$ cat src/rtl/fifo_2p_ram_pkg.sv
// Shared defaults and sizing helpers for the two-port-RAM FIFO controller.
package fifo_2p_ram_pkg;

  localparam int DEF_DATA_WIDTH = 8;
  localparam int DEF_ADDR_WIDTH = 4;
  localparam int DEF_LATENCY    = 3;

  // The output buffer must absorb every read that can be in flight plus one
  // word being held while downstream stalls.
  function automatic int obuf_depth(input int latency);
    return latency + 1;
  endfunction

endpackage

$ cat src/rtl/fifo_2p_ram_obuf.sv
// Small register FIFO that catches RAM read data and presents it downstream.
module fifo_2p_ram_obuf #(
  parameter int DATA_WIDTH = 8,
  parameter int DEPTH      = 4,
  localparam int PW        = $clog2(DEPTH),
  localparam int CW        = $clog2(DEPTH + 1)
) (
  input  logic                  clk_i,
  input  logic                  rst_i,
  input  logic                  wr_en_i,
  input  logic [DATA_WIDTH-1:0] wr_data_i,
  input  logic                  rd_en_i,
  output logic [DATA_WIDTH-1:0] rd_data_o,
  output logic                  empty_o,
  output logic [CW-1:0]         cnt_o
);

  logic [DATA_WIDTH-1:0] mem_q [DEPTH];
  logic [PW-1:0]         wr_ptr_q, wr_ptr_d;
  logic [PW-1:0]         rd_ptr_q, rd_ptr_d;
  logic [CW-1:0]         cnt_q, cnt_d;

  // Pointer advance with wrap for depths that are not a power of two.
  function automatic logic [PW-1:0] ptr_next(input logic [PW-1:0] p);
    return (p == PW'(DEPTH - 1)) ? '0 : p + PW'(1);
  endfunction

  // Next-state for pointers and occupancy.
  always_comb begin
    wr_ptr_d = wr_ptr_q;
    rd_ptr_d = rd_ptr_q;
    if (wr_en_i) wr_ptr_d = ptr_next(wr_ptr_q);
    if (rd_en_i) rd_ptr_d = ptr_next(rd_ptr_q);
    cnt_d = cnt_q + CW'(wr_en_i) - CW'(rd_en_i);
  end

  // Control state; reset empties the buffer.
  always_ff @(posedge clk_i) begin
    if (rst_i) begin
      wr_ptr_q <= '0;
      rd_ptr_q <= '0;
      cnt_q    <= '0;
    end else begin
      wr_ptr_q <= wr_ptr_d;
      rd_ptr_q <= rd_ptr_d;
      cnt_q    <= cnt_d;
    end
  end

  // Data storage is not reset; validity is carried by the count.
  always_ff @(posedge clk_i) begin
    if (wr_en_i) mem_q[wr_ptr_q] <= wr_data_i;
  end

  assign rd_data_o = mem_q[rd_ptr_q];
  assign empty_o   = (cnt_q == '0);
  assign cnt_o     = cnt_q;

endmodule

$ cat src/rtl/fifo_2p_ram_ctrl.sv
// FIFO controller around an external simple dual-port RAM with pipelined reads.
module fifo_2p_ram_ctrl
  import fifo_2p_ram_pkg::*;
#(
  parameter int DATA_WIDTH = DEF_DATA_WIDTH,
  parameter int ADDR_WIDTH = DEF_ADDR_WIDTH,
  parameter int LATENCY    = DEF_LATENCY
) (
  input  logic                  clk,
  input  logic                  rst,
  input  logic                  in_valid,
  output logic                  in_ready,
  input  logic [DATA_WIDTH-1:0] in_data,
  output logic                  out_valid,
  input  logic                  out_ready,
  output logic [DATA_WIDTH-1:0] out_data,
  output logic                  ram_write_enable,
  output logic [ADDR_WIDTH-1:0] ram_write_addr,
  output logic [DATA_WIDTH-1:0] ram_data_in,
  output logic                  ram_read_enable,
  output logic [ADDR_WIDTH-1:0] ram_read_addr,
  input  logic [DATA_WIDTH-1:0] ram_data_out,
  output logic [ADDR_WIDTH+2:0] count
);

  localparam int CW     = ADDR_WIDTH + 3;
  localparam int OBUF_D = obuf_depth(LATENCY);
  localparam int OCW    = $clog2(OBUF_D + 1);
  localparam logic [CW-1:0] RAM_DEPTH_C = CW'(2 ** ADDR_WIDTH);
  localparam logic [CW-1:0] LAT_C       = CW'(LATENCY);

  logic [ADDR_WIDTH-1:0] wr_ptr_q, wr_ptr_d;
  logic [ADDR_WIDTH-1:0] rd_ptr_q, rd_ptr_d;
  logic [CW-1:0]         ram_used_q, ram_used_d;
  logic [CW-1:0]         avail_q, avail_d;
  logic [CW-1:0]         count_q, count_d;
  logic [LATENCY:0]      commit_q, commit_d;
  logic [LATENCY-2:0]    rvld_q, rvld_d;

  logic                  push, issue, pop, capture, eligible;
  logic [CW-1:0]         inflight, obuf_cnt_ext;
  logic [OCW-1:0]        obuf_cnt;
  logic                  obuf_empty;

  // Number of reads currently travelling through the RAM pipeline.
  function automatic logic [CW-1:0] popcnt(input logic [LATENCY-2:0] v);
    logic [CW-1:0] n;
    n = '0;
    for (int i = 0; i < LATENCY - 1; i++) n = n + CW'(v[i]);
    return n;
  endfunction

  // Write side: accept whenever a RAM slot is free, write straight through.
  assign in_ready         = (ram_used_q < RAM_DEPTH_C);
  assign push             = in_valid && in_ready;
  assign ram_write_enable = push;
  assign ram_write_addr   = wr_ptr_q;
  assign ram_data_in      = in_data;

  // Read side: only registered state decides issue, so out_ready never
  // reaches the RAM read port or in_ready combinationally. The commit tail is
  // looked at directly so a word becomes readable the cycle it matures.
  assign inflight        = popcnt(rvld_q);
  assign obuf_cnt_ext    = CW'(obuf_cnt);
  assign eligible        = (avail_q != '0) || commit_q[LATENCY];
  assign issue           = eligible && ((inflight + obuf_cnt_ext) <= LAT_C);
  assign ram_read_enable = issue;
  assign ram_read_addr   = rd_ptr_q;
  assign capture         = rvld_q[LATENCY-2];

  assign out_valid = !obuf_empty;
  assign pop       = out_valid && out_ready;
  assign count     = count_q;

  // Next-state for pointers, occupancy counters and the tracking shift registers.
  always_comb begin
    wr_ptr_d   = wr_ptr_q + ADDR_WIDTH'(push);
    rd_ptr_d   = rd_ptr_q + ADDR_WIDTH'(issue);
    ram_used_d = ram_used_q + CW'(push) - CW'(issue);
    avail_d    = avail_q + CW'(commit_q[LATENCY]) - CW'(issue);
    count_d    = count_q + CW'(push) - CW'(pop);
    commit_d    = '0;
    commit_d[0] = push;
    for (int i = 1; i <= LATENCY; i++) commit_d[i] = commit_q[i-1];
    rvld_d    = '0;
    rvld_d[0] = issue;
    for (int i = 1; i < LATENCY - 1; i++) rvld_d[i] = rvld_q[i-1];
  end

  // Control registers; reset drops everything in flight.
  always_ff @(posedge clk) begin
    if (rst) begin
      wr_ptr_q   <= '0;
      rd_ptr_q   <= '0;
      ram_used_q <= '0;
      avail_q    <= '0;
      count_q    <= '0;
      commit_q   <= '0;
      rvld_q     <= '0;
    end else begin
      wr_ptr_q   <= wr_ptr_d;
      rd_ptr_q   <= rd_ptr_d;
      ram_used_q <= ram_used_d;
      avail_q    <= avail_d;
      count_q    <= count_d;
      commit_q   <= commit_d;
      rvld_q     <= rvld_d;
    end
  end

  fifo_2p_ram_obuf #(
    .DATA_WIDTH (DATA_WIDTH),
    .DEPTH      (OBUF_D)
  ) u_obuf (
    .clk_i     (clk),
    .rst_i     (rst),
    .wr_en_i   (capture),
    .wr_data_i (ram_data_out),
    .rd_en_i   (pop),
    .rd_data_o (out_data),
    .empty_o   (obuf_empty),
    .cnt_o     (obuf_cnt)
  );

endmodule

$ cat config.mk
export PLATFORM = asap7
export DESIGN_NAME = fifo_2p_ram_ctrl
export DESIGN_NICKNAME = d
export VERILOG_FILES = /design/src/rtl/fifo_2p_ram_pkg.sv /design/src/rtl/fifo_2p_ram_obuf.sv /design/src/rtl/fifo_2p_ram_ctrl.sv
export SDC_FILE = /design/constraint.sdc
export NUM_CORES = 1
export LEC_CHECK = 0
export ABC_AREA = 1
export BUFFER_PORTS_ARGS = -buffer_cell BUFx4_ASAP7_75t_R
export CELL_PAD_IN_SITES_DETAIL_PLACEMENT = 2
export CELL_PAD_IN_SITES_GLOBAL_PLACEMENT = 2
export CORE_UTILIZATION = 41
export CORNER = BC
export DETAILED_ROUTE_END_ITERATION = 7
export PLACE_DENSITY_LB_ADDON = 0.25
export SETUP_SLACK_MARGIN = 20.0
export SLEW_MARGIN = 15
export SYNTH_ARGS = -nofsm -noshare
export SYNTH_HDL_FRONTEND = slang
export SYNTH_SLANG_ARGS = --single-unit
$ cat constraint.sdc
# times in ps, capacitances in fF
create_clock -name clk -period 420 [get_ports clk]
set_clock_uncertainty 10 [all_clocks]
set_input_delay 42 -clock clk [delete_from_list [all_inputs] [get_ports clk]]
set_output_delay 42 -clock clk [all_outputs]
set_load 3 [all_outputs]
$ cat asap7_excerpts/config.mk
# Excerpt of asap7/config.mk
# A value set with ?= is a default, which the design's own settings replace.
export DONT_USE_CELLS          = *x1p*_ASAP7* *xp*_ASAP7*
export DONT_USE_CELLS          += SDF* ICG*
export MIN_ROUTING_LAYER       ?= M2
export MIN_CLK_ROUTING_LAYER   ?= M4
export MAX_ROUTING_LAYER       ?= M7
$ cat asap7_excerpts/tech.lef
# Excerpt of asap7/lef/asap7_tech_1x_201209.lef
LAYER M1
  TYPE ROUTING ;
  DIRECTION VERTICAL ;
  PITCH 0.036 ;
  WIDTH 0.018 ;
END M1
LAYER M2
  TYPE ROUTING ;
  DIRECTION HORIZONTAL ;
  WIDTH 0.018 ;
  PITCH 0.045 0.036 ;
END M2
LAYER M3
  TYPE ROUTING ;
  DIRECTION VERTICAL ;
  PITCH 0.036 ;
  WIDTH 0.018 ;
END M3
LAYER M4
  TYPE ROUTING ;
  DIRECTION HORIZONTAL ;
  PITCH 0.048 ;
  WIDTH 0.024 ;
END M4
LAYER M5
  TYPE ROUTING ;
  DIRECTION VERTICAL ;
  PITCH 0.048 ;
  WIDTH 0.024 ;
END M5
LAYER M6
  TYPE ROUTING ;
  DIRECTION HORIZONTAL ;
  PITCH 0.064 ;
  WIDTH 0.032 ;
END M6
LAYER M7
  TYPE ROUTING ;
  DIRECTION VERTICAL ;
  PITCH 0.064 ;
  WIDTH 0.032 ;
  TYPE ROUTING ;
  DIRECTION VERTICAL ;
END M7
# Excerpt of asap7/lef/asap7sc7p5t_28_R_1x_220121a.lef
SITE asap7sc7p5t
  CLASS CORE ;
  SIZE 0.054 BY 0.270 ;
END asap7sc7p5t
$ cat asap7_excerpts/setRC.tcl
# Excerpt of asap7/setRC.tcl
# kohm/um and fF/um, for estimates until the routed wires are extracted.
set_layer_rc -layer M2 -resistance 4.62311E-02 -capacitance 1.84542E-01
set_layer_rc -layer M3 -resistance 3.63251E-02 -capacitance 1.53955E-01
set_layer_rc -layer M4 -resistance 2.03083E-02 -capacitance 1.89434E-01
set_layer_rc -layer M5 -resistance 1.93005E-02 -capacitance 1.71593E-01
set_layer_rc -layer M6 -resistance 1.18619E-02 -capacitance 1.76146E-01
set_layer_rc -layer M7 -resistance 1.25311E-02 -capacitance 1.47030E-01
set_wire_rc -signal -resistance 3.23151E-02 -capacitance 1.73323E-01
set_wire_rc -clock -resistance 5.13971E-02 -capacitance 1.44549E-01
$ cat asap7_excerpts/cells.lib
/* An excerpt, not the whole library; the values are those that the flow read. It holds, for a
   selection of cell families, the type with the most total area after synthesis of run 1. Some
   cells of the worst setup path after synthesis of run 1 are included. Delay tables are given for
   some arcs of that path, cut to the rows and columns near its slews and loads. Of an arc's
   conditions, only those that set its delay on the path are kept. Units and nominal conditions, the
   same in each file, are given once. Other cells, attributes and tables are omitted. */
/* asap7/lib/NLDM/asap7sc7p5t_AO_RVT_FF_nldm_211120.lib.gz */
library (asap7sc7p5t_AO_RVT_FF_nldm_211120) {
  delay_model : table_lookup;
  capacitive_load_unit (1,ff);
  leakage_power_unit : "1pW";
  time_unit : "1ps";
  voltage_unit : "1V";
  input_threshold_pct_fall : 50;
  input_threshold_pct_rise : 50;
  nom_temperature : 0;
  nom_voltage : 0.77;
  output_threshold_pct_fall : 50;
  output_threshold_pct_rise : 50;
  slew_lower_threshold_pct_fall : 10;
  slew_lower_threshold_pct_rise : 10;
  slew_upper_threshold_pct_fall : 90;
  slew_upper_threshold_pct_rise : 90;
  operating_conditions (PVT_0P77V_0C) {
    process : 1;
    temperature : 0;
    voltage : 0.77;
  }
  lu_table_template (delay_template_7x7_x1) {
    variable_1 : input_net_transition;
    variable_2 : total_output_net_capacitance;
  }
  cell (AO21x1_ASAP7_75t_R) {
    area : 0.08748;
    leakage_power () {
      value : 82.0151;
    }
    pin (Y) {
      direction : output;
      function : "(A1 * A2) + (B)";
      max_capacitance : 46.08;
      timing () {
        related_pin : "A2";
        timing_sense : positive_unate;
        timing_type : combinational;
        cell_fall (delay_template_7x7_x1) {
          index_1 ("5, 10");
          index_2 ("1.44, 2.88");
          values ( \
            "15.6911, 19.4653", \
            "17.0571, 20.8193" \
          );
        }
      }
    }
    pin (A1) {
      direction : input;
      capacitance : 0.620008;
      rise_capacitance : 0.620008;
      fall_capacitance : 0.611597;
    }
    pin (A2) {
      direction : input;
      capacitance : 0.634173;
      rise_capacitance : 0.634173;
      fall_capacitance : 0.634001;
    }
    pin (B) {
      direction : input;
      capacitance : 0.634463;
      rise_capacitance : 0.626818;
      fall_capacitance : 0.634463;
    }
  }
}
/* asap7/lib/NLDM/asap7sc7p5t_INVBUF_RVT_FF_nldm_220122.lib.gz */
library (asap7sc7p5t_INVBUF_RVT_FF_nldm_211120) {
  cell (INVx1_ASAP7_75t_R) {
    area : 0.04374;
    leakage_power () {
      value : 32.6162;
    }
    pin (Y) {
      direction : output;
      function : "!A";
      max_capacitance : 46.08;
    }
    pin (A) {
      direction : input;
      capacitance : 0.683716;
      rise_capacitance : 0.683678;
      fall_capacitance : 0.683716;
    }
  }
}
/* asap7/lib/NLDM/asap7sc7p5t_SIMPLE_RVT_FF_nldm_211120.lib.gz */
library (asap7sc7p5t_SIMPLE_RVT_FF_nldm_250407) {
  lu_table_template (delay_template_7x7) {
    variable_1 : input_net_transition;
    variable_2 : total_output_net_capacitance;
  }
  cell (FAx1_ASAP7_75t_R) {
    area : 0.20412;
    pin (CON) {
      direction : output;
      function : "(!A * !B) + (!A * !CI) + (!B * !CI)";
      max_capacitance : 46.08;
      timing () {
        related_pin : "CI";
        timing_sense : negative_unate;
        timing_type : combinational;
        when : "(!A * B)";
        cell_rise (delay_template_7x7) {
          index_1 ("10, 20");
          index_2 ("0.72, 1.44, 2.88");
          values ( \
            "14.9002, 18.8075, 26.4331", \
            "17.9819, 21.8717, 29.5052" \
          );
        }
      }
    }
    pin (SN) {
      direction : output;
      function : "(A * B * !CI) + (A * !B * CI) + (!A * B * CI) + (!A * !B * !CI)";
      max_capacitance : 46.08;
    }
    pin (A) {
      direction : input;
      capacitance : 2.04328;
      rise_capacitance : 2.04328;
      fall_capacitance : 2.0414;
    }
    pin (B) {
      direction : input;
      capacitance : 2.24198;
      rise_capacitance : 2.23871;
      fall_capacitance : 2.24198;
    }
    pin (CI) {
      direction : input;
      capacitance : 1.65129;
      rise_capacitance : 1.64904;
      fall_capacitance : 1.65129;
    }
  }
  cell (NAND2x2_ASAP7_75t_R) {
    area : 0.1458;
    pin (Y) {
      direction : output;
      function : "(!A) + (!B)";
      max_capacitance : 92.16;
      timing () {
        related_pin : "A";
        timing_sense : negative_unate;
        timing_type : combinational;
        cell_fall (delay_template_7x7) {
          index_1 ("5, 10, 20");
          index_2 ("1.44, 2.88, 5.76");
          values ( \
            "5.64315, 7.15703, 10.1113", \
            "6.47203, 8.15721, 11.1602", \
            "7.55502, 9.50071, 12.9205" \
          );
        }
      }
    }
    pin (A) {
      direction : input;
      capacitance : 2.09909;
      rise_capacitance : 2.09909;
      fall_capacitance : 2.03619;
    }
    pin (B) {
      direction : input;
      capacitance : 2.22176;
      rise_capacitance : 2.21795;
      fall_capacitance : 2.22176;
    }
  }
  cell (NOR2x1_ASAP7_75t_R) {
    area : 0.08748;
    cell_leakage_power : 45.8729;
    leakage_power () {
      value : 45.8729;
    }
    pin (Y) {
      direction : output;
      function : "(!A * !B)";
      max_capacitance : 46.08;
      timing () {
        related_pin : "B";
        timing_sense : negative_unate;
        timing_type : combinational;
        cell_fall (delay_template_7x7) {
          index_1 ("10, 20, 40");
          index_2 ("1.44, 2.88");
          values ( \
            "9.07232, 12.5792", \
            "11.4265, 15.6103", \
            "14.5169, 20.0074" \
          );
        }
      }
    }
    pin (A) {
      direction : input;
      capacitance : 1.08944;
      rise_capacitance : 1.05275;
      fall_capacitance : 1.08944;
    }
    pin (B) {
      direction : input;
      capacitance : 1.10419;
      rise_capacitance : 1.10419;
      fall_capacitance : 1.10223;
    }
  }
  cell (XOR2x1_ASAP7_75t_R) {
    area : 0.17496;
    pin (Y) {
      direction : output;
      function : "(A * !B) + (!A * B)";
      max_capacitance : 46.08;
      timing () {
        related_pin : "A";
        timing_sense : positive_unate;
        timing_type : combinational;
        when : "!B";
        cell_rise (delay_template_7x7) {
          index_1 ("40, 80");
          index_2 ("2.88, 5.76");
          values ( \
            "25.8974, 33.4119", \
            "30.0183, 37.4711" \
          );
        }
      }
    }
    pin (A) {
      direction : input;
      capacitance : 1.70045;
      rise_capacitance : 1.70045;
      fall_capacitance : 1.6877;
    }
    pin (B) {
      direction : input;
      capacitance : 1.69692;
      rise_capacitance : 1.69692;
      fall_capacitance : 1.63552;
    }
  }
}
/* asap7/lib/NLDM/asap7sc7p5t_SEQ_RVT_FF_nldm_220123.lib */
library (asap7sc7p5t_SEQ_RVT_FF_nldm_220123) {
  lu_table_template (delay_template_7x7) {
    variable_1 : input_net_transition;
    variable_2 : total_output_net_capacitance;
  }
  cell (DFFHQNx1_ASAP7_75t_R) {
    area : 0.2916;
    leakage_power () {
      value : 150.698;
    }
    pin (QN) {
      direction : output;
      function : "IQN";
      max_capacitance : 46.08;
      timing () {
        related_pin : "CLK";
        timing_sense : non_unate;
        timing_type : rising_edge;
        cell_rise (delay_template_7x7) {
          index_1 ("5, 10, 20");
          index_2 ("2.88, 5.76");
          values ( \
            "42.5329, 51.6495", \
            "44.0722, 53.2093", \
            "46.6707, 55.7888" \
          );
        }
      }
    }
    pin (CLK) {
      direction : input;
      capacitance : 0.52201;
      rise_capacitance : 0.517449;
      fall_capacitance : 0.52201;
    }
    pin (D) {
      direction : input;
      capacitance : 0.62135;
      rise_capacitance : 0.62135;
      fall_capacitance : 0.619256;
    }
    ff (IQN,IQNN) {
      clocked_on : "CLK";
      next_state : "!D";
    }
  }
}
# Word level (Yosys, flattened, before mapping)
# Memories as Yosys holds them, arrays and structs flattened. A register that Yosys moved wholly into a read port is not among the register bits.
# Index checks and enable logic that the tools add are counted.
[totals]
register_bits = 42
ram_bits = 32
inputBits = 20
output_inout_bits = 35
elab_cells = 42
n_memories = 1
[mem_list]
columns = ["memory", "words", "width", "read_ports", "rd_clocked_by_memory_dff", "wr", "line", "rtl"]
rows = [
  ["u_obuf.mem_q", 4, 8, 1, 1, 1, "fifo_2p_ram_obuf.sv:18", "logic [DATA_WIDTH-1:0] mem_q [DEPTH];"],
]
[op_classes]
add_sub_neg = 14
magnitude_cmp = 2
eq_ne = 2
mux = 6
reduce_logical = 7
[ops]
columns = ["cell", "n"]
rows = [
  ["adder 7 x 1 -> 7 bit", 3],
  ["subtractor 7 x 1 -> 7 bit", 3],
  ["adder 4 x 1 -> 4 bit", 2],
  ["two-way mux 2 bit", 4],
  ["< comparator 7 x 5 -> 1 bit (second input constant)", 1],
  ["nonzero test 7 bit", 1],
  ["adder 2 x 1 -> 2 bit (second input constant)", 2],
  ["adder 2 x 3 -> 4 bit", 1],
  ["equality test 2 bit (second input constant)", 2],
  ["<= comparator 4 x 2 -> 1 bit (second input constant)", 1],
  ["adder 3 x 1 -> 3 bit", 1],
  ["logical AND 1 bit", 3],
  ["zero test 3 bit", 1],
  ["subtractor 3 x 1 -> 3 bit", 1],
  ["adder 1 x 1 -> 2 bit", 1],
  ["two-way mux 1 bit", 2],
  ["zero test 1 bit", 1],
  ["logical OR 1 bit", 1],
]

# Longest topological paths before layout
# Gate-level depths: netlist of run 1.
[depth]
depth_word = 5
ltp_mapped = 15
mapped_depth_nobuf = 14

# Hierarchy
# Synthesis of run 1 repeated with hierarchy kept, for this count alone.
[hier_totals]
hier_cells = 504
area_unflattened_um2 = 62.971
[by_module_without_submodules]
columns = ["module", "instances", "cells_per_inst", "area_each_um2", "seq_area_each_um2"]
rows = [
  ["fifo_2p_ram_ctrl", 1, 267, 31.828, 10.206],
  ["fifo_2p_ram_obuf", 1, 237, 31.143, 11.956],
]

# Least setup slack after synthesis of run 1
# No wires, ideal clock.
[synth_timing]
path_kind = "reg2reg"
from = "register avail_q[1]"
to = "register avail_q[6]"
setup_ps = 15.1
arrival_time_ps = 272.9
required_time_ps = 394.9
setup_slack_ps = 122.0
stages_incl_launch_ff = 15
path_buffers = 0
synth_period_minus_slack_ps = 298.0
path_cell_list = "DFFHQNx1 -> NAND2x1 -> NOR2x2 -> NAND2x2 -> NAND2x2 -> XOR2x1 -> NOR2x2 -> FAx1 -> INVx1 -> NAND2x1 -> NOR2x1 -> AND2x2 -> AO21x1 -> AOI21x1 -> OA21x2"
[synth_between]
elab_chain_len = 4
word_cells_on_any_way = 5
cone_classes = "add/sub (2); reduce/logical (3)"
[synth_rtl]
columns = ["element", "line", "rtl"]
rows = [
  ["start: declaration", "fifo_2p_ram_ctrl.sv:35", "logic [CW-1:0] avail_q, avail_d;"],
  ["start signal: assignment", "fifo_2p_ram_ctrl.sv:104", "avail_q <= avail_d;"],
  ["branches (longest 3 deep; another with adder 7 x 1 -> 7 bit)", "-", ""],
  ["subtractor 7 x 1 -> 7 bit (*)", "fifo_2p_ram_ctrl.sv:80", "avail_d = avail_q + CW'(commit_q[LATENCY]) - CW'(issue);"],
]
# Every way passes the cells marked *.
# A chain may end at the register's enable or synchronous reset.

# Cells and area after synthesis of run 1, for the excerpt's cell types
[synth_cells_by_type]
columns = ["cell", "n", "total_area_um2"]
rows = [
  ["DFFHQNx1", 76, 22.162],
  ["NOR2x1", 67, 5.861],
  ["AO21x1", 63, 5.511],
  ["INVx1", 83, 3.630],
  ["NAND2x2", 6, 0.875],
  ["FAx1", 4, 0.816],
  ["XOR2x1", 2, 0.350],
  ["other types (26)", 190, 19.989],
  ["all cells", 491, 59.195],
]

# Cell delays on the worst setup path before layout of run 1
# No wires, ideal clock.
[synth_launch]
path_kind = "reg2reg"
launch_clk_at_ps = 0.0
[synth_arcs]
columns = ["cell", "arc", "edges", "input_transition_ps", "fanout", "output_load_fF", "arc_delay_ps", "out_arrival_ps"]
rows = [
  ["DFFHQNx1", "CLK->QN", "rise->rise", 0.0, 5, 5.45, 49.1, 49.1],
  ["NAND2x1", "B->Y", "rise->fall", 40.2, 3, 3.77, 19.9, 69.0],
  ["NOR2x2", "A->Y", "fall->rise", 26.7, 1, 2.10, 11.5, 80.4],
  ["NAND2x2", "A->Y", "rise->fall", 12.7, 2, 3.14, 8.8, 89.2],
  ["NAND2x2", "B->Y", "fall->rise", 13.2, 10, 12.96, 24.8, 114.1],
  ["XOR2x1", "A->Y", "rise->rise", 45.0, 2, 3.31, 27.5, 141.6],
  ["NOR2x2", "B->Y", "rise->fall", 30.2, 2, 2.34, 12.0, 153.6],
  ["FAx1", "CI->CON", "fall->rise", 13.4, 2, 1.76, 21.6, 175.1],
  ["INVx1", "A->Y", "rise->fall", 38.9, 1, 1.05, 10.9, 186.0],
  ["NAND2x1", "A->Y", "fall->rise", 13.6, 2, 1.75, 13.4, 199.5],
  ["NOR2x1", "B->Y", "rise->fall", 16.7, 3, 2.42, 13.4, 212.8],
  ["AND2x2", "A->Y", "fall->fall", 18.0, 1, 0.63, 17.9, 230.7],
  ["AO21x1", "A2->Y", "fall->fall", 5.5, 2, 1.74, 16.6, 247.3],
  ["AOI21x1", "A2->Y", "fall->rise", 12.3, 1, 0.64, 8.9, 256.3],
  ["OA21x2", "B->Y", "rise->rise", 15.2, 1, 0.62, 16.6, 272.9],
]
[synth_path_end]
arrival_time_ps = 272.9
required_time_ps = 394.9
setup_slack_ps = 122.0

==> results by stage, run 1 <==
Critical path:
- The peak per-stage delay on the critical path is 72 ps.
- In this run the worst path has a maximum fanout of 24.
- STA classifies the critical path startpoint as a flop.
- The kind of cell with the highest combined delay along the critical path is buffers and inverters.
- The most numerous cell type found on the critical path is AO21x1.
- The endpoint class of the critical path is an output port.
- The number of buffers and inverters on the critical path is 2.
- The class of the most critical setup path is flop to output port.
- The cell at the slowest stage of the critical path is INVx1.
- For the worst setup path, the data required time is 368 ps.
- The critical path goes through INVx1 > AO21x1 > AO21x1 > OA21x2 > BUFx4.
- The arrival time at the worst endpoint is 264 ps.

Yosys:
- The number of instances in the synthesized netlist is 491.
- For this run, the leading register cell type out of synthesis is DFFHQNx1.
- Counting distinct cell types in the post-synthesis netlist gives 33.
- The proportion of synthesized chip area in sequential cells is 37.4%.
- The number of synthesis warnings is 1.
- The register bit total from synthesis is 76.
- The cell taking the most area after synthesis is DFFHQNx1.
- The fraction of registers with async set or reset after synthesis is 0%.
- The proportion of netlist area held by the largest area contributor is 37.4%.
- When the netlist entered floorplanning its net count stood at 515.
- The combined area of all synthesized cells is 59.2 µm².
- A synthesized cell averages 0.121 µm².
- Ranked by total cell area, the synthesized netlist is headed by DFFHQNx1 (37%), NOR2x1 (9.9%), AO21x1 (9.3%).

Finish:
- The number of antenna repair diodes is 0.
- Leaving out fill and tap cells, the most frequent cells in the layout are INVx1 (83), DFFHQNx1 (76), NOR2x1 (67), AO21x1 (63), BUFx4 (47).
- The fill cell total of the finished layout is 927.
- The final cell count without fillers is 609.
- In the final design database the tool counted 541 nets.
- The most frequent standard cell in the layout excluding fill and tap cells is INVx1.
- Once layout is done, the placed cells without fillers occupy 65.4 µm².
- Cells with a size suffix above 1 make up 26.5% of the layout.
- Relative to the synthesized area, the layout overhead comes to 10.5%.

Timing:
- The total count of hold-check failures in the final report is 0.
- The headroom to the max-slew limit is 53.4%.
- Adding up every negative setup slack in the final design gives 0 ps.
- Setup repair after global routing left no endpoint under its margin.
- Setup violations remaining at the end of the flow were counted as 0.
- Derived from the worst setup path, the maximum achievable clock frequency is 3.16 GHz.
- The final clock period utilization by the worst path is 75.3%.
- The routed design could run at a clock period as short as 316 ps.
- At the pin with the least slew margin, the transition time is 149 ps.
- The number of pins exceeding their max-slew limit in the final report is 0.

Power and ir drop:
- The total net switching power is 0.666 mW.
- The internal power of the cells totals 0.949 mW.
- The switching share of total power is 41.2%.
- In this run the power density over the cells is 24700 nW/µm².
- Across the VDD grid, the largest voltage drop is 3890 µV.
- The static leakage is 39.8 nW.
- The share of total power dissipated in combinational logic is 56.1%.
- The part of the power in the clock network is 11.2%.
- The proportion of power drawn by flip-flops and latches is 32.7%.

Clock network:
- The total number of clock tree sinks is 76.
- The total of cells resized after clock tree synthesis is 0.
- After clock tree synthesis, the clock-pin slew on the worst setup and hold paths is 18 ps.
- The H-tree was split into 3 levels.
- The master cell of the clock root buffer is BUFx4.
- The CTS tree is done.
- In this run, CTS created clock tree buffers numbering 9.
- The buffer levels on the longest clock path is 2.
- The later pin in the worst-skew pair is clocked with a latency of 48 ps.

Placed design:
- After legalization and detailed placement, the total HPWL measured 828 µm.
- The global placement routability congestion is 0.545.
- After detailed placement, the total cell area comes to 63.7 µm².
- The number of buffer cells added on primary ports is 38.
- The cell count after placement is 592.

Die:
- After floorplanning, the core was divided into 44 placement rows.
- The overall die width is 14.0 µm.
- The region available for standard cell placement spans 142 µm².
- The I/O pin count is 55.
- For this configuration, the core starts out at a cell density of 41.6%.
- From bottom edge to top edge, the die measures 14.0 µm.
- The die footprint is 196 µm².

Route:
- Summing over every cut layer, the via total after detailed routing is 3697.
- Using the TritonRoute via totals, the vias-per-cell ratio works out to 6.07.
- The final routed wirelength across all metal layers is 1120 µm.
- For this run, the detailed router's first-pass iteration total came to 3.
- The detailed router's first-iteration violation count is 39.
- The detail route stage leaves a number of antenna-violating nets equal to 0.
- After detailed routing, the average wire length per cell comes to 1.83 µm.
- The DRC violation count after routing is 0.

GRT:
- The first-pass GRT wire length is 1840 µm.
- In the global route stage, overall resource usage came out at 7.38%.
- Entering global routing, the biggest net connects 28 pins.
- The total congestion overflow after global routing is 0.
- The number of global-route vias before repair came to 3928.

Flow run:
- The max capacitance violation total is 0.

Worst hold path:
- The worst hold-check path type is input pin to flop.

Run status:
- The run finished with clean final reports.
[area by class of cell]
cell class	instances	area, µm²	area share [%]
multi-input combinational	301	31.0	47.4
sequential	76	22.2	33.9
timing repair buffer	40	4.02	6.15
inverter	89	4.02	6.15
tap	88	2.57	3.92
clock buffer	12	1.34	2.05
clock inverter	3	0.248	0.379
[power groups by stage]
stage / Clock (mW) / Sequential (mW) / Combinational, mW
3_3_place_gp: 0 / 0.539 / 0.898
4_1_cts: 0.183 / 0.531 / 0.915
5_1_grt: 0.192 / 0.536 / 0.952
2_1_floorplan: 0 / 0.522 / 0.790
6_report: 0.180 / 0.529 / 0.906
3_5_place_dp: 0 / 0.542 / 0.910
[registers in the layout, summed over array words and instances (netlist names), 3 cells and up, named ones only]
| name | cells |
|---|---|
| count | 7 |
| ram_used_q | 7 |
| avail_q | 7 |
| ram_read_addr | 4 |
| u_obuf.cnt_o | 3 |
| ram_write_addr | 4 |
| commit_q | 4 |
| u_obuf.mem_q | 32 |
[what timing repair did]
action / CTS / global route
setup buffers: 0 / 0
hold endpoints to repair: 1 / 1
setup endpoints to repair: 0 / 0
hold buffers: 1 / 1
[metrics by stage]
step	util (%)	hold slack [ps]	total power, mW	setup WS [ps]
floorplan	-	22.8	1.31	122
global placement	44.7	22.9	1.44	108
detailed placement	44.7	23.5	1.45	102
CTS	45.9	1.78	1.63	98.4
global route	45.9	0.0861	1.68	89.1
finish	45.9	3.00	1.62	104
[per-layer routing]
| metal | wire (µm) | up-vias | part of all wire [%] | GRT usage, % |
|---|---|---|---|---|
| M1 | - | 1565 | - | - |
| M2 | 469 | 2012 | 42 | 15.3 |
| M3 | 564 | 75 | 51 | 15.8 |
| M4 | 48 | 45 | 4.3 | 2.24 |
| M5 | 32 | 0 | 2.9 | 2.48 |
| M6 | 0 | 0 | 0 | 0 |
| M7 | 0 | - | 0 | 0 |
[Yosys cell counts, types with 3 or more instances]
| library cell | number |
|---|---|
| DFFHQNx1 | 76 |
| INVx1 | 83 |
| AO21x1 | 63 |
| NAND3x1 | 3 |
| INVx2 | 4 |
| OAI21x1 | 19 |
| AND3x1 | 21 |
| OA21x2 | 25 |
| NOR2x1 | 67 |
| FAx1 | 4 |
| NOR2x2 | 7 |
| NAND2x1 | 23 |
| XNOR2x2 | 3 |
| XOR2x2 | 11 |
| NAND2x2 | 6 |
| AOI21x1 | 16 |
| BUFx2 | 22 |
| AND2x2 | 19 |
[final timing paths]
path                                        startpoint                            to  slack [ps]  cells past startpoint
worst min-delay path                   ram_data_out[7]  u_obuf.mem_q[2][7]$_DFFE_PP_           3                      2
worst max register to register   avail_q[1]$_SDFF_PP0_         avail_q[6]$_SDFF_PP0_         105                     14
worst max-delay path                              flop                   out_data[6]         104                      5
worst min register to register  commit_q[2]$_SDFF_PP0_        commit_q[3]$_SDFF_PP0_          23                      1
[logic make-up (layout without fill, tap and decap cells)]
group / count (synthesis) / in the layout / synth area share (%)
compound gates: 127 / 127 / 21.7
flops: 76 / 76 / 37.4
buf+inv: 114 / 144 / 10.1
fa+ha+maj: 4 / 4 / 1.38
simple gates: 154 / 154 / 24.9
xor+xnor: 16 / 16 / 4.38
No activity file was read; power rests on OpenSTA's default activity.
==> run 2: changes to the inputs <==
--- a/config.mk
+++ b/config.mk
@@ -9,7 +9,7 @@
 export BUFFER_PORTS_ARGS = -buffer_cell BUFx4_ASAP7_75t_R
 export CELL_PAD_IN_SITES_DETAIL_PLACEMENT = 2
 export CELL_PAD_IN_SITES_GLOBAL_PLACEMENT = 2
-export CORE_UTILIZATION = 41
+export CORE_UTILIZATION = 34
 export CORNER = BC
 export DETAILED_ROUTE_END_ITERATION = 7
 export PLACE_DENSITY_LB_ADDON = 0.25
==> constraint.sdc (replaced) <==
# times in ps, capacitances in fF
create_clock -name clk -period 270 [get_ports clk]
set_clock_uncertainty 10 [all_clocks]
set_input_delay 27 -clock clk [delete_from_list [all_inputs] [get_ports clk]]
set_output_delay 27 -clock clk [all_outputs]
set_load 3 [all_outputs]
==> results by stage, run 2 (same netlist as run 1, synthesis figures left out) <==
GRT:
- The total congestion overflow after global routing is 0 (unchanged).
- The pin count of the biggest net entering global routing came to 28 (unchanged).
- The first-pass GRT wire length was 1990 µm (+8.2%).
- The total routing usage reported by global routing is 6.68% (-0.71 points).
- The number of global-route vias before repair was 4357 (+11%).

Clock network:
- The H-tree depth is 3 (unchanged).
- CTS placed an instance of BUFx4 at the clock tree root.
- The clock-pin transition on the worst setup and hold timing paths was 18 ps (about the same).
- The total number of clock tree sinks was 76 (unchanged).
- The later-pin clock latency in the skew report was 47 ps (about the same).
- The CTS tree is done.
- The clock buffer count from CTS is 9 (unchanged).
- The buffer levels on the longest clock path is 2 (unchanged).

Route:
- The number of search-and-repair iterations in the first detailed-routing pass is 4 (+1).
- The DRC violation count after routing is 0 (unchanged).
- The via count normalized by instance count is 5.89 (-2.9%).
- The routed via count is 4083 (+10%).
- The detailed router's first-iteration violation count is 40 (+2.6%).
- The wire length per cell after detailed routing came to 1.71 µm (-6.8%).
- The remaining number of nets flagged by the antenna check after routing was 0 (unchanged).
- The final routed wirelength across all metal layers is 1180 µm (+6.0%).

Timing:
- The final setup violation count is 0 (unchanged).
- The final critical-path setup slack came to 1.41 ps (-102 ps).
- The number of pins exceeding their max-slew limit in the final report was 0 (unchanged).
- The final-layout worst hold slack is 8.24 ps (+5.24 ps).
- The accumulated negative setup slack came to 0 ps (unchanged).
- The transition time at the pin with the least slew margin is 115 ps (-34.4 ps).
- The fmax is 3.72 GHz.
- Dividing the final minimum period by the clock period gives 99.5%.
- The worst path in the final design needs a cycle of 269 ps, including I/O delays and setup.
- Setup repair after global routing could not meet its margin everywhere.
- The headroom to the max-slew limit is 64.2% (+11 points).
- The total count of hold-check failures in the final report is 0 (unchanged).

Critical path:
- The class of the most critical setup path is flop to flop.
- The cell repeated most along the worst path is AOI21x1.
- The arrival time at the worst endpoint was 297 ps (+33 ps).
- STA classifies the critical path endpoint as a flop.
- The required time reported for the critical path endpoint is 299 ps (-69 ps).
- The critical path goes through AOI21x1 > AOI21x1 > NAND2x2 > XOR2x1 > NOR2x2 > FAx1 > INVx1 > NAND2x1 > NOR2x1 > AND2x2 > AO21x1 > AOI21x1 > OA21x2.
- The critical-path maximum fanout was 4 (-83%).
- The kind of cell with the highest combined delay on the critical path is simple AND/OR/NAND/NOR gates.
- The total buffers and inverters traversed by the critical path came to 1 (-1).
- Among all stages on the critical path, the largest delay is contributed by DFFHQNx1.
- The peak per-stage delay on the critical path is 47 ps (-24 ps).
- The element type at the critical path start is a flop.

Placed design:
- The worst setup slack before clock tree synthesis was -5.91 ps (-108 ps).
- The half-perimeter wire length after detailed placement is 858 µm (+3.7%).
- The number of buffer cells added on primary ports came to 38 (unchanged).
- The cell area after placement is 67.1 µm² (+5.4%).
- The global placement routability congestion is 0.532 (-2.5%).
- The cell count after placement came to 635 (+7.3%).

Finish:
- The finished layout cell area is 72.8 µm² (+11%).
- Leaving out fill and tap cells, the most frequent cells in the layout are INVx1 (81), DFFHQNx1 (73), NOR2x1 (66), AO21x1 (63), BUFx3 (55).
- The number of antenna repair diodes is 0 (unchanged).
- The fraction of layout cells with a size suffix above 1 is 37.2% (+11 points).
- The synthesis-to-finish area growth is 22.9%.
- The final net count is 618 (+14%).
- Ranked by flip-flop count, first place goes to u_obuf.mem_q.
- The number of flip-flops under the largest register name is 32 (unchanged).
- The most frequent standard cell in the layout excluding fill and tap cells is INVx1.
- The final cell count without fillers is 693 (+14%).

Die:
- The vertical die dimension is 15.2 µm (+8.4%).
- The cell row count came to 48 (+9.1%).
- The overall die width is 15.2 µm (+8.4%).
- The area inside the core boundary is 170 µm² (+19%).
- The die footprint came to 231 µm² (+18%).
- The I/O pin count came to 55 (unchanged).
- The starting utilization of the core area is 34.8% (-6.8 points).

Flow run:
- The max capacitance violation total is 0 (unchanged).

Run status:
- The run finished with clean final reports.

Power and ir drop:
- The static leakage is 47.0 nW (+18%).
- The worst supply voltage drop on vdd is 7050 µV (+81%).
- The cell area power density is 38800 nW/µm² (+57%).

Worst hold path:
- The path class of the tightest hold or removal check is input pin to flop.
[run 2: cell types whose count changed in the layout (fill, tap and decap cells not counted), sizes merged]
cell | before | now
INV | 92 | 90
BUF | 52 | 130
[run 2: through the flow]
step,total power [mW],utilization [%]
finish,2.82,42.8
global route,2.93,42.8
CTS,2.80,42.2
detailed placement,2.40,39.5
global placement,2.37,39.5
floorplan,2.04,-
[run 2: path summary, 6_finish.rpt]
| kind | slack [ps] | start | to | cells past startpoint |
|---|---|---|---|---|
| setup / recovery | 1 | rvld_q[0]$_SDFF_PP0_ | avail_q[6]$_SDFF_PP0_ | 13 |
| hold reg to reg | 24 | commit_q[1]$_SDFF_PP0_ | commit_q[2]$_SDFF_PP0_ | 1 |
| hold / removal | 8 | in_valid | commit_q[0]$_SDFF_PP0_ | 4 |
| setup reg to reg | 1 | rvld_q[0]$_SDFF_PP0_ | avail_q[6]$_SDFF_PP0_ | 13 |
[run 2: final cells by class]
cell class                      instances  area, µm²
Tap cell                               96       2.80
Multi-Input combinational cell        301       31.2
Clock buffer                           13       1.62
Inverter                               89       4.07
Fill cell                            1143       97.3
Sequential cell                        76       22.2
Clock inverter                          1     0.0729
Timing Repair Buffer                  117       10.8
[run 2: what timing repair did]
item | CTS | global route
hold buffers | 18 | 1
endpoints found under the setup margin | 12 | 12
pin swaps | 15 | 12
gates resized for setup | 7 | 5
setup buffers | 17 | 8
endpoints found under the hold margin | 18 | 1
[run 2: per-layer routing]
metal | track usage, % | vias up | wire, µm
M7 | 0 | - | 0
M6 | 0.0279 | 0 | 0
M5 | 2.06 | 2 | 27
M4 | 1.80 | 43 | 45
M3 | 14.5 | 74 | 621
M2 | 13.9 | 2247 | 488
M1 | - | 1717 | -
[run 2: where the power goes]
group,switching (mW),internal [mW],leakage (nW)
sequential,0.103,0.690,12.3
combinational,0.839,0.892,33.3
clock,0.148,0.149,1.36
[run 2: worst reg2reg max path, stage by stage (launching register included)]
cell      delay [ps]
DFFHQNx1          47
AOI21x1           14
AOI21x1           15
NAND2x2           16
XOR2x1            24
NOR2x2            12
FAx1              21
INVx1             10
NAND2x1           14
NOR2x1            14
AND2x2            19
AO21x1            17
AOI21x1           10
OA21x2            18
==> run 3: changes to the inputs <==
--- a/config.mk
+++ b/config.mk
@@ -9,7 +9,7 @@
 export BUFFER_PORTS_ARGS = -buffer_cell BUFx4_ASAP7_75t_R
 export CELL_PAD_IN_SITES_DETAIL_PLACEMENT = 2
 export CELL_PAD_IN_SITES_GLOBAL_PLACEMENT = 2
-export CORE_UTILIZATION = 34
+export CORE_UTILIZATION = 41
 export CORNER = BC
 export DETAILED_ROUTE_END_ITERATION = 7
 export PLACE_DENSITY_LB_ADDON = 0.25
==> constraint.sdc (replaced) <==
# times in ps, capacitances in fF
create_clock -name clk -period 310 [get_ports clk]
set_clock_uncertainty 10 [all_clocks]
set_input_delay 31 -clock clk [delete_from_list [all_inputs] [get_ports clk]]
set_output_delay 31 -clock clk [all_outputs]
set_load 3 [all_outputs]
==> results by stage, run 3 (same netlist as run 1, synthesis figures left out) <==
Power and ir drop:
- The total power draw is 2.29 mW (-19%).
- The worst supply voltage drop on vdd came to 5960 µV (-15%).
- The cell-internal power came to 1.38 mW (-20%).
- The static leakage is 42.3 nW (-10%).
- The cell area power density came to 33700 nW/µm² (-13%).
- The proportion of power drawn by combinational gates is 57.2% (-4.2 points).
- The part of the power in the clock network came to 12.2% (+1.7 points).
- The proportion of power drawn by flip-flops and latches is 30.6% (+2.5 points).
- The switching share of total power is 40.0% (+1.3 points).
- The total net switching power came to 0.917 mW (-16%).

Timing:
- The minimum clock period was 288 ps (+19.2 ps).
- The accumulated negative setup slack came to 0 ps (unchanged).
- The fmax is 3.47 GHz (-6.7%).
- The final clock period utilization by the worst path is 92.8% (-6.6 points).
- The headroom to the max-slew limit came to 64.9% (+0.67 points).
- The number of pins exceeding their max-slew limit in the final report was 0 (unchanged).
- Setup repair after global routing could not meet its margin everywhere.
- The transition time at the pin with the least slew margin was 112 ps (-2.16 ps).
- The final setup violation count is 0 (unchanged).
- The total count of hold-check failures in the final report is 0 (unchanged).

Finish:
- Ranked by flip-flop count, first place goes to u_obuf.mem_q.
- The number of antenna repair diodes is 0 (unchanged).
- The synthesis-to-finish area growth is 15.0%.
- Leaving out fill and tap cells, the most frequent cells in the layout are INVx1 (82), DFFHQNx1 (74), NOR2x1 (67), AO21x1 (63), BUFx4 (47).
- The finished layout cell area is 68.1 µm² (-6.4%).
- The most frequent standard cell in the layout excluding fill and tap cells is INVx1.
- The final design utilization is 47.8% (+5.0 points).
- The number of flip-flops under the largest register name came to 32 (unchanged).
- The final net count came to 568 (-8.1%).
- The fraction of layout cells with a size suffix above 1 is 31.0% (-6.2 points).

Die:
- The area inside the core boundary is 142 µm² (-16%).
- The vertical die dimension is 14.0 µm (-7.8%).
- The cell row count came to 44 (-8.3%).
- The overall die width is 14.0 µm (-7.8%).
- The starting utilization of the core area came to 41.6% (+6.8 points).
- The I/O pin count is 55 (unchanged).
- The die footprint came to 196 µm² (-15%).

Placed design:
- The cell area after placement is 64.8 µm² (-3.5%).
- The global placement routability congestion came to 0.529 (-0.58%).
- The half-perimeter wire length after detailed placement is 870 µm (+1.4%).
- The number of buffer cells added on primary ports is 38 (unchanged).

Flow run:
- The max capacitance violation total came to 0 (unchanged).

Clock network:
- The H-tree depth is 3 (unchanged).
- The buffer levels on the longest clock path is 2 (unchanged).
- The clock buffer count from CTS is 9 (unchanged).
- The CTS tree is done.
- The clock-pin transition on the worst setup and hold timing paths is 18 ps (about the same).
- The total number of clock tree sinks is 76 (unchanged).
- The later-pin clock latency in the skew report is 48 ps (about the same).
- The master cell of the clock root buffer is BUFx4.

Route:
- The final routed wirelength across all metal layers is 1160 µm (-1.5%).
- The remaining number of nets flagged by the antenna check after routing came to 0 (unchanged).
- The M2 layer wirelength in the final routing came to 448 µm (-8.2%).
- The detailed router's first-iteration violation count is 50 (+25%).
- The wire length on M4 was 43 µm (-4.4%).
- The number of search-and-repair iterations in the first detailed-routing pass is 2 (-2).
- The routed via count was 3884 (-4.9%).
- The DRC violation count after routing is 0 (unchanged).
- The via count normalized by instance count is 6.10 (+3.5%).
- The wire length per cell after detailed routing is 1.83 µm (+7.1%).
- The length of routed M3 wiring was 644 µm (+3.7%).

Critical path:
- The signal on the critical path passes through NAND2x2 > NOR2x2 > NAND2x2 > NAND2x2 > XOR2x1 > NOR2x2 > FAx1 > INVx1 > NAND2x1 > NOR2x1 > AND2x2 > AO21x1 > AOI21x1 > OA21x2.
- The critical-path maximum fanout is 6 (+2).
- STA classifies the critical path endpoint as a flop.
- The cell repeated most along the worst path is NAND2x2.
- The arrival time at the worst endpoint is 318 ps (+20 ps).
- The element type at the critical path start is a flop.
- The required time reported for the critical path endpoint was 340 ps (+41 ps).
- The critical path is of the flop to flop type.
- The peak per-stage delay on the critical path is 49 ps (+2 ps).
- The cell at the slowest stage of the critical path is DFFHQNx1.
- The total buffers and inverters traversed by the critical path is 1 (unchanged).
- Among cell families on the critical path, the largest total delay comes from simple AND/OR/NAND/NOR gates.

GRT:
- The first-pass GRT wire length is 1920 µm (-3.4%).
- The total routing usage reported by global routing came to 7.67% (+1.0 points).
- The number of global-route vias before repair is 4126 (-5.3%).
- The total congestion overflow after global routing is 0 (unchanged).
- The pin count of the biggest net entering global routing was 27 (-3.6%).

Worst hold path:
- The worst hold-check path type is input pin to flop.

Run status:
- The run finished with clean final reports.
[run 3: cell types whose count changed in the layout (fill, tap and decap cells not counted), moves of 3 or more]
cell    change
BUFx12      +3
BUFx2      -10
BUFx6f      -5
BUFx3      -36
[run 3: stage by stage]
stage / setup WS [ps] / hold WS (ps) / std cells
CTS: 20.2 / 0.816 / 629
floorplan: 18.9 / 21.0 / 491
detailed placement: 17.9 / 23.5 / 604
global placement: 24.3 / 23.4 / 604
global route: 13.5 / 0.377 / 637
finish: 22.2 / 4.19 / 637
[run 3: worst min-delay path, stage by stage]
cell and delay, ps:
BUFx2 10, BUFx4 18, AO21x1 15
[run 3: path summary, 6_finish.rpt]
check	from	cells after the start	to	slack (ps)
hold reg to reg	commit_q[2]$_SDFF_PP0_	1	commit_q[3]$_SDFF_PP0_	24
hold / removal	ram_data_out[7]	3	u_obuf.mem_q[2][7]$_DFFE_PP_	4
setup / recovery	commit_q[3]$_SDFF_PP0_	14	avail_q[6]$_SDFF_PP0_	22
setup reg to reg	commit_q[3]$_SDFF_PP0_	14	avail_q[6]$_SDFF_PP0_	22
[run 3: final cells by class]
type,instances,area (µm²)
fillers,974,74.3
multi-input cells,301,31.1
flip-flops and latches,76,22.2
repair buffers,67,6.27
inverters,89,4.04
well taps,88,2.57
clock buffers,14,1.81
clock inverters,2,0.146
[run 3: routing by layer]
metal	GRT usage [%]	part of all wire, %
M7	0	0
M6	0.0661	0
M5	2.08	2.3
M4	2.30	3.7
M3	17.6	55
M2	14.9	38
[run 3: power by group through the flow]
stage          registers, mW  logic, mW  clock network, mW
2_1_floorplan          0.708       1.07                  0
3_3_place_gp           0.716       1.27                  0
3_5_place_dp           0.718       1.29                  0
4_1_cts                0.704       1.29              0.286
5_1_grt                0.712       1.38              0.297
6_report               0.702       1.31              0.281
[run 3: what timing repair did]
| item | CTS | global route |
|---|---|---|
| endpoints found under the setup margin | 0 | 9 |
| hold endpoints to repair | 9 | 1 |
| setup buffers | 0 | 7 |
| gates resized for setup | 0 | 2 |
| hold buffers | 9 | 1 |
